$ cat config.mk
export PLATFORM = ihp-sg13g2
export DESIGN_NAME = button_conditioner_flat
export DESIGN_NICKNAME = d
export VERILOG_FILES = /design/src/rtl/button_conditioner_if.sv /design/src/rtl/button_conditioner.sv /design/src/flat_wrapper.sv
export SDC_FILE = /design/constraint.sdc
export NUM_CORES = 1
export LEC_CHECK = 0
export ABC_AREA = 0
export BUFFER_PORTS_ARGS = -buffer_cell sg13g2_buf_2
export CAP_MARGIN = 20
export CORE_ASPECT_RATIO = 1.1
export CORE_MARGIN = 18
export CORE_UTILIZATION = 60
export DETAILED_ROUTE_END_ITERATION = 16
export PLACE_DENSITY = 0.9
export SLEW_MARGIN = 20
export SYNTH_ARGS = -nofsm -noshare
export SYNTH_HDL_FRONTEND = slang
export SYNTH_SLANG_ARGS = --single-unit
$ cat constraint.sdc
create_clock -name CLK -period 2.9 [get_ports CLK]
set_clock_uncertainty 0.2 [all_clocks]
set_input_delay 0.29 -clock CLK [delete_from_list [all_inputs] [get_ports CLK]]
set_output_delay 0.29 -clock CLK [all_outputs]
set_load 0.01 [all_outputs]
$ cat src/rtl/button_conditioner_if.sv
// Purpose : bundles the pushbutton inputs and the conditioned outputs of button_conditioner.
// Latency : n/a (wires only).
// Backpressure: none; strobes are fire-and-forget single-cycle pulses.
//
// Signals: nBUT  raw active-low buttons (driven by the board side / master)
//          level debounced state, 1 = pressed
//          press one-cycle strobe on accepted press (and on each autorepeat)
//          rel   one-cycle strobe on accepted release ("release" is a reserved word)
interface button_conditioner_if #(
    parameter int NBUT = 2
);
    logic [NBUT-1:0] nBUT;
    logic [NBUT-1:0] level;
    logic [NBUT-1:0] press;
    logic [NBUT-1:0] rel;

    modport master (output nBUT, input level, input press, input rel);
    modport slave  (input nBUT, output level, output press, output rel);
endinterface

$ cat src/rtl/button_conditioner.sv
// Purpose : per-button 2-FF sync, active-low inversion, counter debounce, press/release strobes.
// Latency : a clean nBUT edge is reflected on level/strobe at the (DEBOUNCE_CYCLES+2)th rising CLK edge.
// Backpressure: none; strobes are registered one-cycle pulses with no acknowledge.
//
// Ports: CLK (all flops on rising edge), RESET (synchronous, active-high, highest priority),
//        bus (button_conditioner_if.slave: nBUT in, level/press/rel out).
// Optional build macro BUTTON_AUTOREPEAT_EN adds per-button autorepeat: first repeat press
// REPEAT_DELAY cycles after the initial press strobe, then one every REPEAT_PERIOD cycles.
module button_conditioner #(
    parameter int NBUT            = 2,
    parameter int DEBOUNCE_CYCLES = 1024,
    parameter int REPEAT_DELAY    = 4096,
    parameter int REPEAT_PERIOD   = 512
) (
    input  logic                   CLK,
    input  logic                   RESET,
    button_conditioner_if.slave    bus
);

    localparam int            CW      = $clog2(DEBOUNCE_CYCLES);
    localparam logic [CW-1:0] CNT_MAX = CW'(DEBOUNCE_CYCLES - 1);

    logic [NBUT-1:0] s1_q, s1_d;
    logic [NBUT-1:0] s2_q, s2_d;
    logic [NBUT-1:0] level_q, level_d;
    logic [NBUT-1:0] press_q, press_d;
    logic [NBUT-1:0] rel_q, rel_d;
    logic [NBUT-1:0] act;
    logic [NBUT-1:0] fire;
    logic [CW-1:0]   cnt_q [NBUT];
    logic [CW-1:0]   cnt_d [NBUT];

`ifdef BUTTON_AUTOREPEAT_EN
    localparam int            RMAX   = (REPEAT_DELAY > REPEAT_PERIOD) ? REPEAT_DELAY : REPEAT_PERIOD;
    localparam int            RW     = $clog2(RMAX + 1);
    localparam logic [RW-1:0] RD_MAX = RW'(REPEAT_DELAY - 1);
    localparam logic [RW-1:0] RP_MAX = RW'(REPEAT_PERIOD - 1);

    logic [RW-1:0]   rcnt_q [NBUT];
    logic [RW-1:0]   rcnt_d [NBUT];
    // rep_q marks that the first (long) repeat interval has elapsed
    logic [NBUT-1:0] rep_q, rep_d;
`endif

    always_comb begin
        s1_d = bus.nBUT;
        s2_d = s1_q;
        act  = ~s2_q;
        level_d = level_q;
        press_d = '0;
        rel_d   = '0;
        fire    = '0;
        for (int i = 0; i < NBUT; i++) begin
            cnt_d[i] = '0;
            if (act[i] == level_q[i]) begin
                cnt_d[i] = '0;
            end else if (cnt_q[i] != CNT_MAX) begin
                cnt_d[i] = cnt_q[i] + 1'b1;
            end else begin
                fire[i]    = 1'b1;
                level_d[i] = act[i];
                press_d[i] = act[i];
                rel_d[i]   = ~act[i];
            end
        end
`ifdef BUTTON_AUTOREPEAT_EN
        rep_d = rep_q;
        for (int i = 0; i < NBUT; i++) begin
            rcnt_d[i] = rcnt_q[i];
            // Clearing on !level covers the initial press edge; clearing on fire while
            // pressed is the release edge, which must never also emit a repeat.
            if (!level_q[i] || fire[i]) begin
                rcnt_d[i] = '0;
                rep_d[i]  = 1'b0;
            end else if (rcnt_q[i] == (rep_q[i] ? RP_MAX : RD_MAX)) begin
                rcnt_d[i]  = '0;
                rep_d[i]   = 1'b1;
                press_d[i] = 1'b1;
            end else begin
                rcnt_d[i] = rcnt_q[i] + 1'b1;
            end
        end
`endif
    end

    always_ff @(posedge CLK) begin
        if (RESET) begin
            s1_q    <= '1;
            s2_q    <= '1;
            level_q <= '0;
            press_q <= '0;
            rel_q   <= '0;
            for (int i = 0; i < NBUT; i++) cnt_q[i] <= '0;
`ifdef BUTTON_AUTOREPEAT_EN
            rep_q <= '0;
            for (int i = 0; i < NBUT; i++) rcnt_q[i] <= '0;
`endif
        end else begin
            s1_q    <= s1_d;
            s2_q    <= s2_d;
            level_q <= level_d;
            press_q <= press_d;
            rel_q   <= rel_d;
            for (int i = 0; i < NBUT; i++) cnt_q[i] <= cnt_d[i];
`ifdef BUTTON_AUTOREPEAT_EN
            rep_q <= rep_d;
            for (int i = 0; i < NBUT; i++) rcnt_q[i] <= rcnt_d[i];
`endif
        end
    end

    assign bus.level = level_q;
    assign bus.press = press_q;
    assign bus.rel   = rel_q;

endmodule

$ cat src/flat_wrapper.sv
// flat-port wrapper written by rule: the top's interface ports become plain ports
module button_conditioner_flat 
#(
    parameter int NBUT            = 2,
    parameter int DEBOUNCE_CYCLES = 1024,
    parameter int REPEAT_DELAY    = 4096,
    parameter int REPEAT_PERIOD   = 512
)
  (CLK, RESET, bus_nBUT, bus_level, bus_press, bus_rel);
  button_conditioner_if #(.NBUT(NBUT)) bus_i ();
  input  logic CLK;
  input  logic RESET;
  input wire logic [$bits(bus_i.nBUT)-1:0] bus_nBUT;
  output wire logic [$bits(bus_i.level)-1:0] bus_level;
  output wire logic [$bits(bus_i.press)-1:0] bus_press;
  output wire logic [$bits(bus_i.rel)-1:0] bus_rel;
  assign bus_i.nBUT = bus_nBUT;
  assign bus_level = bus_i.level;
  assign bus_press = bus_i.press;
  assign bus_rel = bus_i.rel;
  button_conditioner #(.NBUT(NBUT), .DEBOUNCE_CYCLES(DEBOUNCE_CYCLES), .REPEAT_DELAY(REPEAT_DELAY), .REPEAT_PERIOD(REPEAT_PERIOD)) u_core (.CLK(CLK), .RESET(RESET), .bus(bus_i));
endmodule
==> results.md, run 1 <==
- Status: complete, no violations
- Metal2 WL: 2340 um
- Root Driver: buf_2
- #FFs+latches synth: 30
- Crit path max fanout: 6
- Via count: around 1100
- Placed cell count: between 150 and 200
- TritonCTS Buffers: 9
- Fmax: 712 MHz
- Largest net degree at the start of global routing: 9
- Final worst-path cycle share: 0.485
- Setup TNS Final: 0 ns
- Clock sink total: 30
- Tot GR Track Use: 0.0603
- Fillers: about 180
- Slew @ Worst Pin: ~0.32 ns
- Die width: 98.0 um
- PwrDens: around 250 nW/um^2
- Final Slew Violations: 0
- First-pass GRT wire length: roughly 6500 um
- Total wire length: about 4000 um
- Die height: about 100 um
- WHS: about 0.034 ns
- Worst flop-to-flop path startpoint: u_core.cnt_q[0][10]
- Vias in the first global route: between 1000 and 1500
- Via/cell ratio: ~5.9
- Post-CTS setup-driven buffer insertion count: 0
- Post-DP HPWL: 3030 um
- Metal4 WL: 192 um
- Post-cts sizing count: 0
- Maximum vdd drop: 2000 uV
- Finished layout cell area: 2930 um^2
- Total core area: slightly below 4000 um^2
- Detail Route Metal3 WL: between 1000 and 1500 um
- Hold Crit Start: bus_nBUT[1]
- Crit Path Class: reg -> reg
- Max-cap viol count: 0
- Worst Path Arrival: approximately 1.3 ns
- WP data required: around 2.8 ns
- Post-synth cell types: 20
- Clock latency on the worst-skew pair: about 0.22 ns
- Layout cell share with drive strength beyond 1: 0.109
- Yosys warns: 1
- Die area: about 10000 um^2
- Most frequent cells in the layout: 30 x dfrbpq_1, 30 x tiehi, 26 x nor3_1
- Slew headroom: 0.873
- Hold buffer count at cts: 0
- Nets: between 150 and 200
- Leak Pwr: roughly 73 nW
- DR WL/cell: around 22 um
- DRC: 0
- CP endpoint kind: register
- Area grow syn2layout: 15.4%
- Cell Count, Final, Fillers Out: 183
- # Taps: 0
- Num rows: 17
- Worst hold-check path type: in -> reg
- CP startpoint: u_core.cnt_q[0][10]
- # diodes: 0
- Initial antenna violation count: 0
- Max-fanout violation count: 0
- Pre-antenna DRT Iters: 4
- PortBufs: 9
- Mean post-synth cell area: between 15 and 20 um^2
- Total Power: ~0.73 mW
- H-tree Lvls: 3
- Grt ovf: 0
- Drt initial violations: 92
- Post-synthesis cell count: 133
- Endpoints failing hold: 0
- Mapped Area: 2540 um^2
- CTS Buffer Depth: 2
- RSZ-0062 raised after global routing: no
- Starting Density: 0.643
- Minimum clock period: between 1 and 1.5 ns
- Io pins: 10
- Area post-placement: approximately 2800 um^2
- Worst Setup Start Kind: register
- Final setup fails: 0
- Post-synthesis sequential area ratio: 0.579
- GPL Wtd Cong: around 0.46
- CTS tree: done
- Remaining antenna violation count after routing: 0
- Clk slew on worst S/H paths: ~0.050 ns
## through the flow
stage	setup WS (ns)	util
after CTS	1.53	0.743
after floorplan	1.70	-
final	1.49	0.743
after global placement	1.59	0.719
after global routing	1.41	0.743
after detailed placement	1.54	0.719
## synth_stat cells, drive strengths merged
cell type  instances  area, um^2
o21ai              4        36.3
nor2               4        29.0
and4               2        29.0
a21oi              4        36.3
nand2              2        14.5
mux2               8         145
nand3b             4        50.8
dfrbpq            30        1470
tiehi              1        7.26
xnor2              4        58.1
inv               12        65.3
or4                2        29.0
nand3              4        36.3
xor2               6        87.1
nor3              26         236
buf                4        29.0
nor2b              2        18.1
nand4              6        65.3
nor4               2        43.5
or2                6        54.4
## logic make-up (layout without fill, tap and decap cells)
family / count (synthesis) / count (layout) / share of synthesized area
mux: 8 / 8 / 0.0571
flops: 30 / 30 / 0.579
compound gates: 8 / 8 / 0.0286
other cells: 1 / 30 / 0.00286
simple gates: 60 / 60 / 0.239
xor+xnor: 10 / 10 / 0.0571
buf+inv: 16 / 37 / 0.0371
## worst max-delay path, stage by stage (launching register included)
cell	delay, ns
dfrbpq_1	0.25
nand4_1	0.32
nor4_2	0.31
mux2_1	0.22
## path summary, 6_finish.rpt
path | end | slack, ns | cells after the start
hold / removal | u_core.s1_q[1] | 0.03 | 2
hold reg to reg | u_core.s2_q[1] | 0.09 | 1
setup reg to reg | u_core.bus.level[1] | 1.49 | 3
setup / recovery | u_core.bus.level[1] | 1.49 | 3
## power breakdown
part           total, mW  internal (mW)  switching [mW]
clock              0.154         0.0628          0.0907
sequential         0.557          0.555         0.00163
combinational     0.0151        0.00398          0.0112
## layout make-up
type / instances / area [um^2] / area share
multi-input combinational: 86 / 969 / 0.330
clock buffer: 9 / 81.6 / 0.0278
clock inverter: 2 / 10.9 / 0.00371
sequential: 30 / 1470 / 0.501
tie: 30 / 218 / 0.0743
inverter: 12 / 65.3 / 0.0223
timing repair buffer: 14 / 118 / 0.0402
## sequential cells by signal, summed over array words and instances, names as in the netlist
| register | flops |
|---|---|
| u_core.bus.press | 2 |
| u_core.bus.rel | 2 |
| u_core.s2_q | 2 |
| u_core.bus.level | 2 |
| u_core.s1_q | 2 |
| u_core.cnt_q | 20 |
## routing by layer
layer,vias up,global-route usage,share of wire
Metal5,-,0,0
Metal4,0,0.00480,0.048
Metal3,41,0.0741,0.36
Metal1,557,-,-
Metal2,485,0.176,0.59
(Power assumes the default switching activity.)
==> run 2: changes to the inputs <==
--- a/config.mk
+++ b/config.mk
@@ -10,9 +10,9 @@
 export CAP_MARGIN = 20
 export CORE_ASPECT_RATIO = 1.1
 export CORE_MARGIN = 18
-export CORE_UTILIZATION = 60
+export CORE_UTILIZATION = 58
 export DETAILED_ROUTE_END_ITERATION = 16
-export PLACE_DENSITY = 0.9
+export PLACE_DENSITY = 0.87
 export SLEW_MARGIN = 20
 export SYNTH_ARGS = -nofsm -noshare
 export SYNTH_HDL_FRONTEND = slang
==> constraint.sdc (replaced) <==
create_clock -name CLK -period 1.34 [get_ports CLK]
set_clock_uncertainty 0.2 [all_clocks]
set_input_delay 0.134 -clock CLK [delete_from_list [all_inputs] [get_ports CLK]]
set_output_delay 0.134 -clock CLK [all_outputs]
set_load 0.01 [all_outputs]
==> run 2 against run 1 <==
Compared with the run above:
- sequential share of layout area shrank 1.9 points
- non-clock buffer count grew 12
- fmax grew 15%
- die area grew 2.2%
- cell area grew 4.0%
- critical path type unchanged
- largest cell class unchanged
==> results.md, run 2 (synthesized netlist as in run 1, its figures left out) <==
- Worst Path Arrival: 1.13 ns (-0.19 ns)
- Total core area: 4250 um^2 (+7.5%)
- Slew @ Worst Pin: 0.246 ns (-0.0736 ns)
- Clock power frac: 0.207 (-0.005)
- Leak Pwr: 90.2 nW (+24%)
- PwrDens: 515 nW/um^2 (+110%)
- Via/cell ratio: 5.63 (-4.9%)
- CTS tree: done
- Cell Count, Final, Fillers Out: 195 (+6.6%)
- Sw frac: 0.139 (-0.00391)
- Largest net degree at the start of global routing: 9 (unchanged)
- Most frequent cells in the layout: 30 x dfrbpq_1, 30 x tiehi, 26 x nor3_1
- Clk slew on worst S/H paths: 0.05 ns (about the same)
- Slew headroom: 0.902 (+0.0294)
- Setup TNS Final: 0 ns (unchanged)
- DR WL/cell: 19.7 um (-8.8%)
- Endpoints failing hold: 0 (unchanged)
- CP endpoint kind: register
- Max reg flops: 20 (unchanged)
- Starting Density: 0.598 (-0.0451)
- Final setup fails: 0 (unchanged)
- Area post-placement: 2890 um^2 (+1.8%)
- Root Driver: buf_2
- H-tree Lvls: 3 (unchanged)
- Io pins: 10 (unchanged)
- Worst hold-check path type: reg -> reg
- Clock latency on the worst-skew pair: 0.22 ns (about the same)
- Remaining antenna violation count after routing: 0 (unchanged)
- Clock sink total: 30 (unchanged)
- Max-cap viol count: 0 (unchanged)
- Internal: 1.35 mW (+120%)
- Vias in the first global route: 1057 (+0.76%)
- First-pass GRT wire length: 6060 um (-6.6%)
- Final worst-path cycle share: 0.913 (+0.429)
- Worst Setup Start Kind: register
- TritonCTS Buffers: 9 (unchanged)
- Fin util: 0.718 (-0.0247)
- GPL Wtd Cong: 0.454 (-1.3%)
- # Taps: 0 (unchanged)
- Area grow syn2layout: 20.0%
- Grt ovf: 0 (unchanged)
- Layout cell share with drive strength beyond 1: 0.108 (-0.00160)
- Psw: 0.218 mW (+110%)
- DRC: 0 (unchanged)
- Minimum clock period: 1.22 ns (-0.182 ns)
- Final Slew Violations: 0 (unchanged)
- Nets: 199 (+6.4%)
- RSZ-0062 raised after global routing: no
- Fmax: 817 MHz (+15%)
- Seq pwr share: 0.768 (about the same)
- CTS Buffer Depth: 2 (unchanged)
- Total wire length: 3850 um (-2.9%)
- Num rows: 18 (+1)
- PortBufs: 9 (unchanged)
- Crit Path Class: reg -> reg
- Die height: 105 um (+1.1%)
- Post-cts sizing count: 0 (unchanged)
- Max-fanout violation count: 0 (unchanged)
- Largest reg by FF count: u_core.cnt_q
- Via count: 1097 (+1.3%)
- Placed cell count: 179 (+4.1%)
- Crit path max fanout: 6 (unchanged)
- Finished layout cell area: 3050 um^2 (+4.0%)
- Total Power: 1.57 mW (+120%)
- Post-DP HPWL: 2950 um (-2.4%)
- Die area: 10400 um^2 (+2.2%)
- Combinational share of power: 0.024 (+0.003)
- Initial antenna violation count: 0 (unchanged)
- Die width: 99.1 um (+1.1%)
- # diodes: 0 (unchanged)
- Pre-antenna DRT Iters: 4 (unchanged)
- Drt initial violations: 68 (-26%)
- WP data required: 1.24 ns (-1.57 ns)
- Maximum vdd drop: 5930 uV (+200%)
- Status: complete, no violations
- Tot GR Track Use: 0.0556 (-0.00475)
[run 2: changes by cell type in the layout (fill, tap and decap cells not counted), sizes merged]
cell and delta:
buf +9, dlygate4sd3 +3
[run 2: area by class of cell]
class                           count  area, um^2
Clock buffer                        9        81.6
Fill cell                         180        1200
Sequential cell                    30        1470
Multi-Input combinational cell     86         969
Tie cell                           30         218
Timing Repair Buffer               26         234
Inverter                           12        65.3
Clock inverter                      2        10.9
[run 2: repair_timing]
action,in CTS,in global routing
hold buffers,3,0
endpoints found under the hold margin,3,0
setup buffers,0,2
setup endpoints to repair,0,2
[run 2: worst paths after layout]
kind / from / end / slack (ns) / cells after the start
max: u_core.cnt_q[0][10] / u_core.cnt_q[0][13] / 0.12 / 4
min: u_core.s1_q[1] / u_core.s2_q[1] / 0.09 / 1
max reg2reg: u_core.cnt_q[0][10] / u_core.cnt_q[0][13] / 0.12 / 4
min reg2reg: u_core.s1_q[1] / u_core.s2_q[1] / 0.09 / 1
[run 2: layer usage]
metal / GRT usage / vias to the layer above / wire length (um)
Metal5: 0 / - / 0
Metal4: 0.00190 / 0 / 109
Metal3: 0.0758 / 26 / 1450
Metal2: 0.155 / 489 / 2290
Metal1: - / 582 / -
[run 2: power groups by stage]
stage | Sequential [mW] | Clock (mW) | Combinational, mW
2_1_floorplan | 1.22 | 0 | 0.0220
3_3_place_gp | 1.22 | 0 | 0.0289
3_5_place_dp | 1.22 | 0 | 0.0307
4_1_cts | 1.21 | 0.334 | 0.0365
5_1_grt | 1.20 | 0.366 | 0.0428
6_report | 1.21 | 0.326 | 0.0382
[run 2: critical path, stage by stage (launching register included)]
cell and delay [ns]:
dfrbpq_1 0.25, nand4_1 0.26, nor4_2 0.20, buf_1 0.15, nor3_1 0.06
[run 2: metrics by stage]
stage,worst slack (ns),hold slack [ns]
4_1_cts,0.106,0.0954
5_1_grt,0.0109,0.117
2_1_floorplan,0.140,0.0392
3_5_place_dp,0.112,0.0775
3_3_place_gp,0.181,0.0690
6_report,0.116,0.0945
==> run 3: changes to the inputs <==
--- a/config.mk
+++ b/config.mk
@@ -12,7 +12,7 @@
 export CORE_MARGIN = 18
 export CORE_UTILIZATION = 58
 export DETAILED_ROUTE_END_ITERATION = 16
-export PLACE_DENSITY = 0.87
+export PLACE_DENSITY = 0.8
 export SLEW_MARGIN = 20
 export SYNTH_ARGS = -nofsm -noshare
 export SYNTH_HDL_FRONTEND = slang
==> run 3 against run 2 <==
Compared with the run above:
- global-route usage up 0.072 points
- first-iteration DRC count fell by 41%
- cell area hardly changed
- largest cell class unchanged
- largest power group unchanged
==> results.md, run 3 (synthesized netlist as in run 1, its figures left out) <==
- Largest net degree at the start of global routing: 9 (unchanged)
- Worst hold-check path type: reg -> reg
- Detail Route Metal3 WL: 1380 um (-4.7%)
- Pre-antenna DRT Iters: 4 (unchanged)
- Total Power: 1.57 mW (-0.12%)
- Root Driver: buf_2
- Clk slew on worst S/H paths: 0.05 ns (about the same)
- Starting Density: 0.598 (unchanged)
- Setup slack, reg-to-reg: 0.11 ns (about the same)
- Worst Setup Start Kind: register
- Fmax: 813 MHz (-0.48%)
- Status: complete, no violations
- WP data required: 1.26 ns (+0.02 ns)
- Max-fanout violation count: 0 (unchanged)
- Initial antenna violation count: 0 (unchanged)
- Total core area: 4250 um^2 (unchanged)
- Cell Count, Final, Fillers Out: 195 (unchanged)
- Final worst-path cycle share: 0.918 (+0.00438)
- Slew headroom: 0.901 (about the same)
- Post-cts sizing count: 0 (unchanged)
- First-pass GRT wire length: 6190 um (+2.1%)
- CTS tree: done
- Slew @ Worst Pin: 0.248 ns (+0.00157 ns)
- Post-CTS setup-driven buffer insertion count: 0 (unchanged)
- Via count: 1034 (-5.7%)
- Maximum vdd drop: 4250 uV (-28%)
- Max reg flops: 20 (unchanged)
- # diodes: 0 (unchanged)
- Metal2 WL: 2060 um (-10%)
- Final Slew Violations: 0 (unchanged)
- Die width: 99.1 um (unchanged)
- Layout cell share with drive strength beyond 1: 0.103 (-0.00513)
- Nets: 199 (unchanged)
- Post-Place Setup Slack: 0.130 ns (+0.0173 ns)
- Leak Pwr: 87.0 nW (-3.6%)
- Worst Path Arrival: 1.15 ns (+0.02 ns)
- Setup TNS Final: 0 ns (unchanged)
- Clock sink total: 30 (unchanged)
- Fillers: 195 (+8.3%)
- Clock latency on the worst-skew pair: 0.23 ns (about the same)
- Metal4 WL: 145 um (+33%)
- Die height: 105 um (unchanged)
- Final worst slack: 0.110 ns (-0.00587 ns)
- PwrDens: 515 nW/um^2 (about the same)
- Remaining antenna violation count after routing: 0 (unchanged)
- Area grow syn2layout: 19.9% (about the same)
- Fin util: 0.718 (about the same)
- Hold buffer count at cts: 3 (unchanged)
- RSZ-0062 raised after global routing: no
- Io pins: 10 (unchanged)
- Drt initial violations: 40 (-41%)
- DR WL/cell: 18.4 um (-6.8%)
- Placed cell count: 181 (+1.1%)
- Die area: 10400 um^2 (unchanged)
- Largest reg by FF count: u_core.cnt_q
- CP endpoint kind: register
- Post-DP HPWL: 2650 um (-10%)
- Grt ovf: 0 (unchanged)
- TritonCTS Buffers: 9 (unchanged)
- H-tree Lvls: 3 (unchanged)
- Tot GR Track Use: 0.0563 (+0.000722)
- Via/cell ratio: 5.30 (-5.7%)
- Crit path max fanout: 6 (unchanged)
- Final setup fails: 0 (unchanged)
- Most frequent cells in the layout: 30 x dfrbpq_1, 30 x tiehi, 26 x nor3_1
- DRC: 0 (unchanged)
- Vias in the first global route: 1110 (+5.0%)
- GPL Wtd Cong: 0.475 (+4.5%)
- Total wire length: 3590 um (-6.8%)
- Minimum clock period: 1.23 ns (+0.00587 ns)
- Num rows: 18 (unchanged)
- Endpoints failing hold: 0 (unchanged)
- # Taps: 0 (unchanged)
- Crit Path Class: reg -> reg
- Max-cap viol count: 0 (unchanged)
- PortBufs: 9 (unchanged)
- CTS Buffer Depth: 2 (unchanged)
[run 3: cell type report]
class                   instances  area (um^2)  area share
clock buffers                   9         81.6      0.0268
clock inverters                 2         10.9     0.00357
inverters                      12         65.3      0.0214
multi-input cells              86          969       0.318
flip-flops and latches         30         1470       0.482
tie cells                      30          218      0.0715
repair buffers                 26          232      0.0762
[run 3: stage by stage]
step,hold WS (ns),instance area (um^2)
4_1_cts,0.0910,3050
3_5_place_dp,0.0740,2900
3_3_place_gp,0.0689,2900
5_1_grt,0.103,3050
6_report,0.0872,3050
2_1_floorplan,0.0392,2750
[run 3: metal layers]
metal,vias up,part of all wire,GRT usage
Metal3,18,0.38,0.0790
Metal2,436,0.58,0.154
Metal4,0,0.040,0.00143
Metal1,580,-,-
Metal5,-,0,0
[run 3: path summary, 6_finish.rpt]
path                                           from             endpoint  depth (start not counted)
worst max-delay path            u_core.cnt_q[0][10]  u_core.cnt_q[0][13]                          4
worst min register to register       u_core.s1_q[0]       u_core.s2_q[0]                          1
worst max register to register  u_core.cnt_q[0][10]  u_core.cnt_q[0][13]                          4
worst min-delay path                 u_core.s1_q[0]       u_core.s2_q[0]                          1
[run 3: critical path, stage by stage (launching register included)]
cell	delay, ns
dfrbpq_1	0.25
nand4_1	0.26
nor4_2	0.20
buf_1	0.15
nor3_1	0.06
[run 3: power breakdown]
group | switching, mW | total, mW | internal [mW]
registers | 0.00361 | 1.21 | 1.20
clock network | 0.188 | 0.324 | 0.135
logic | 0.0239 | 0.0379 | 0.0139
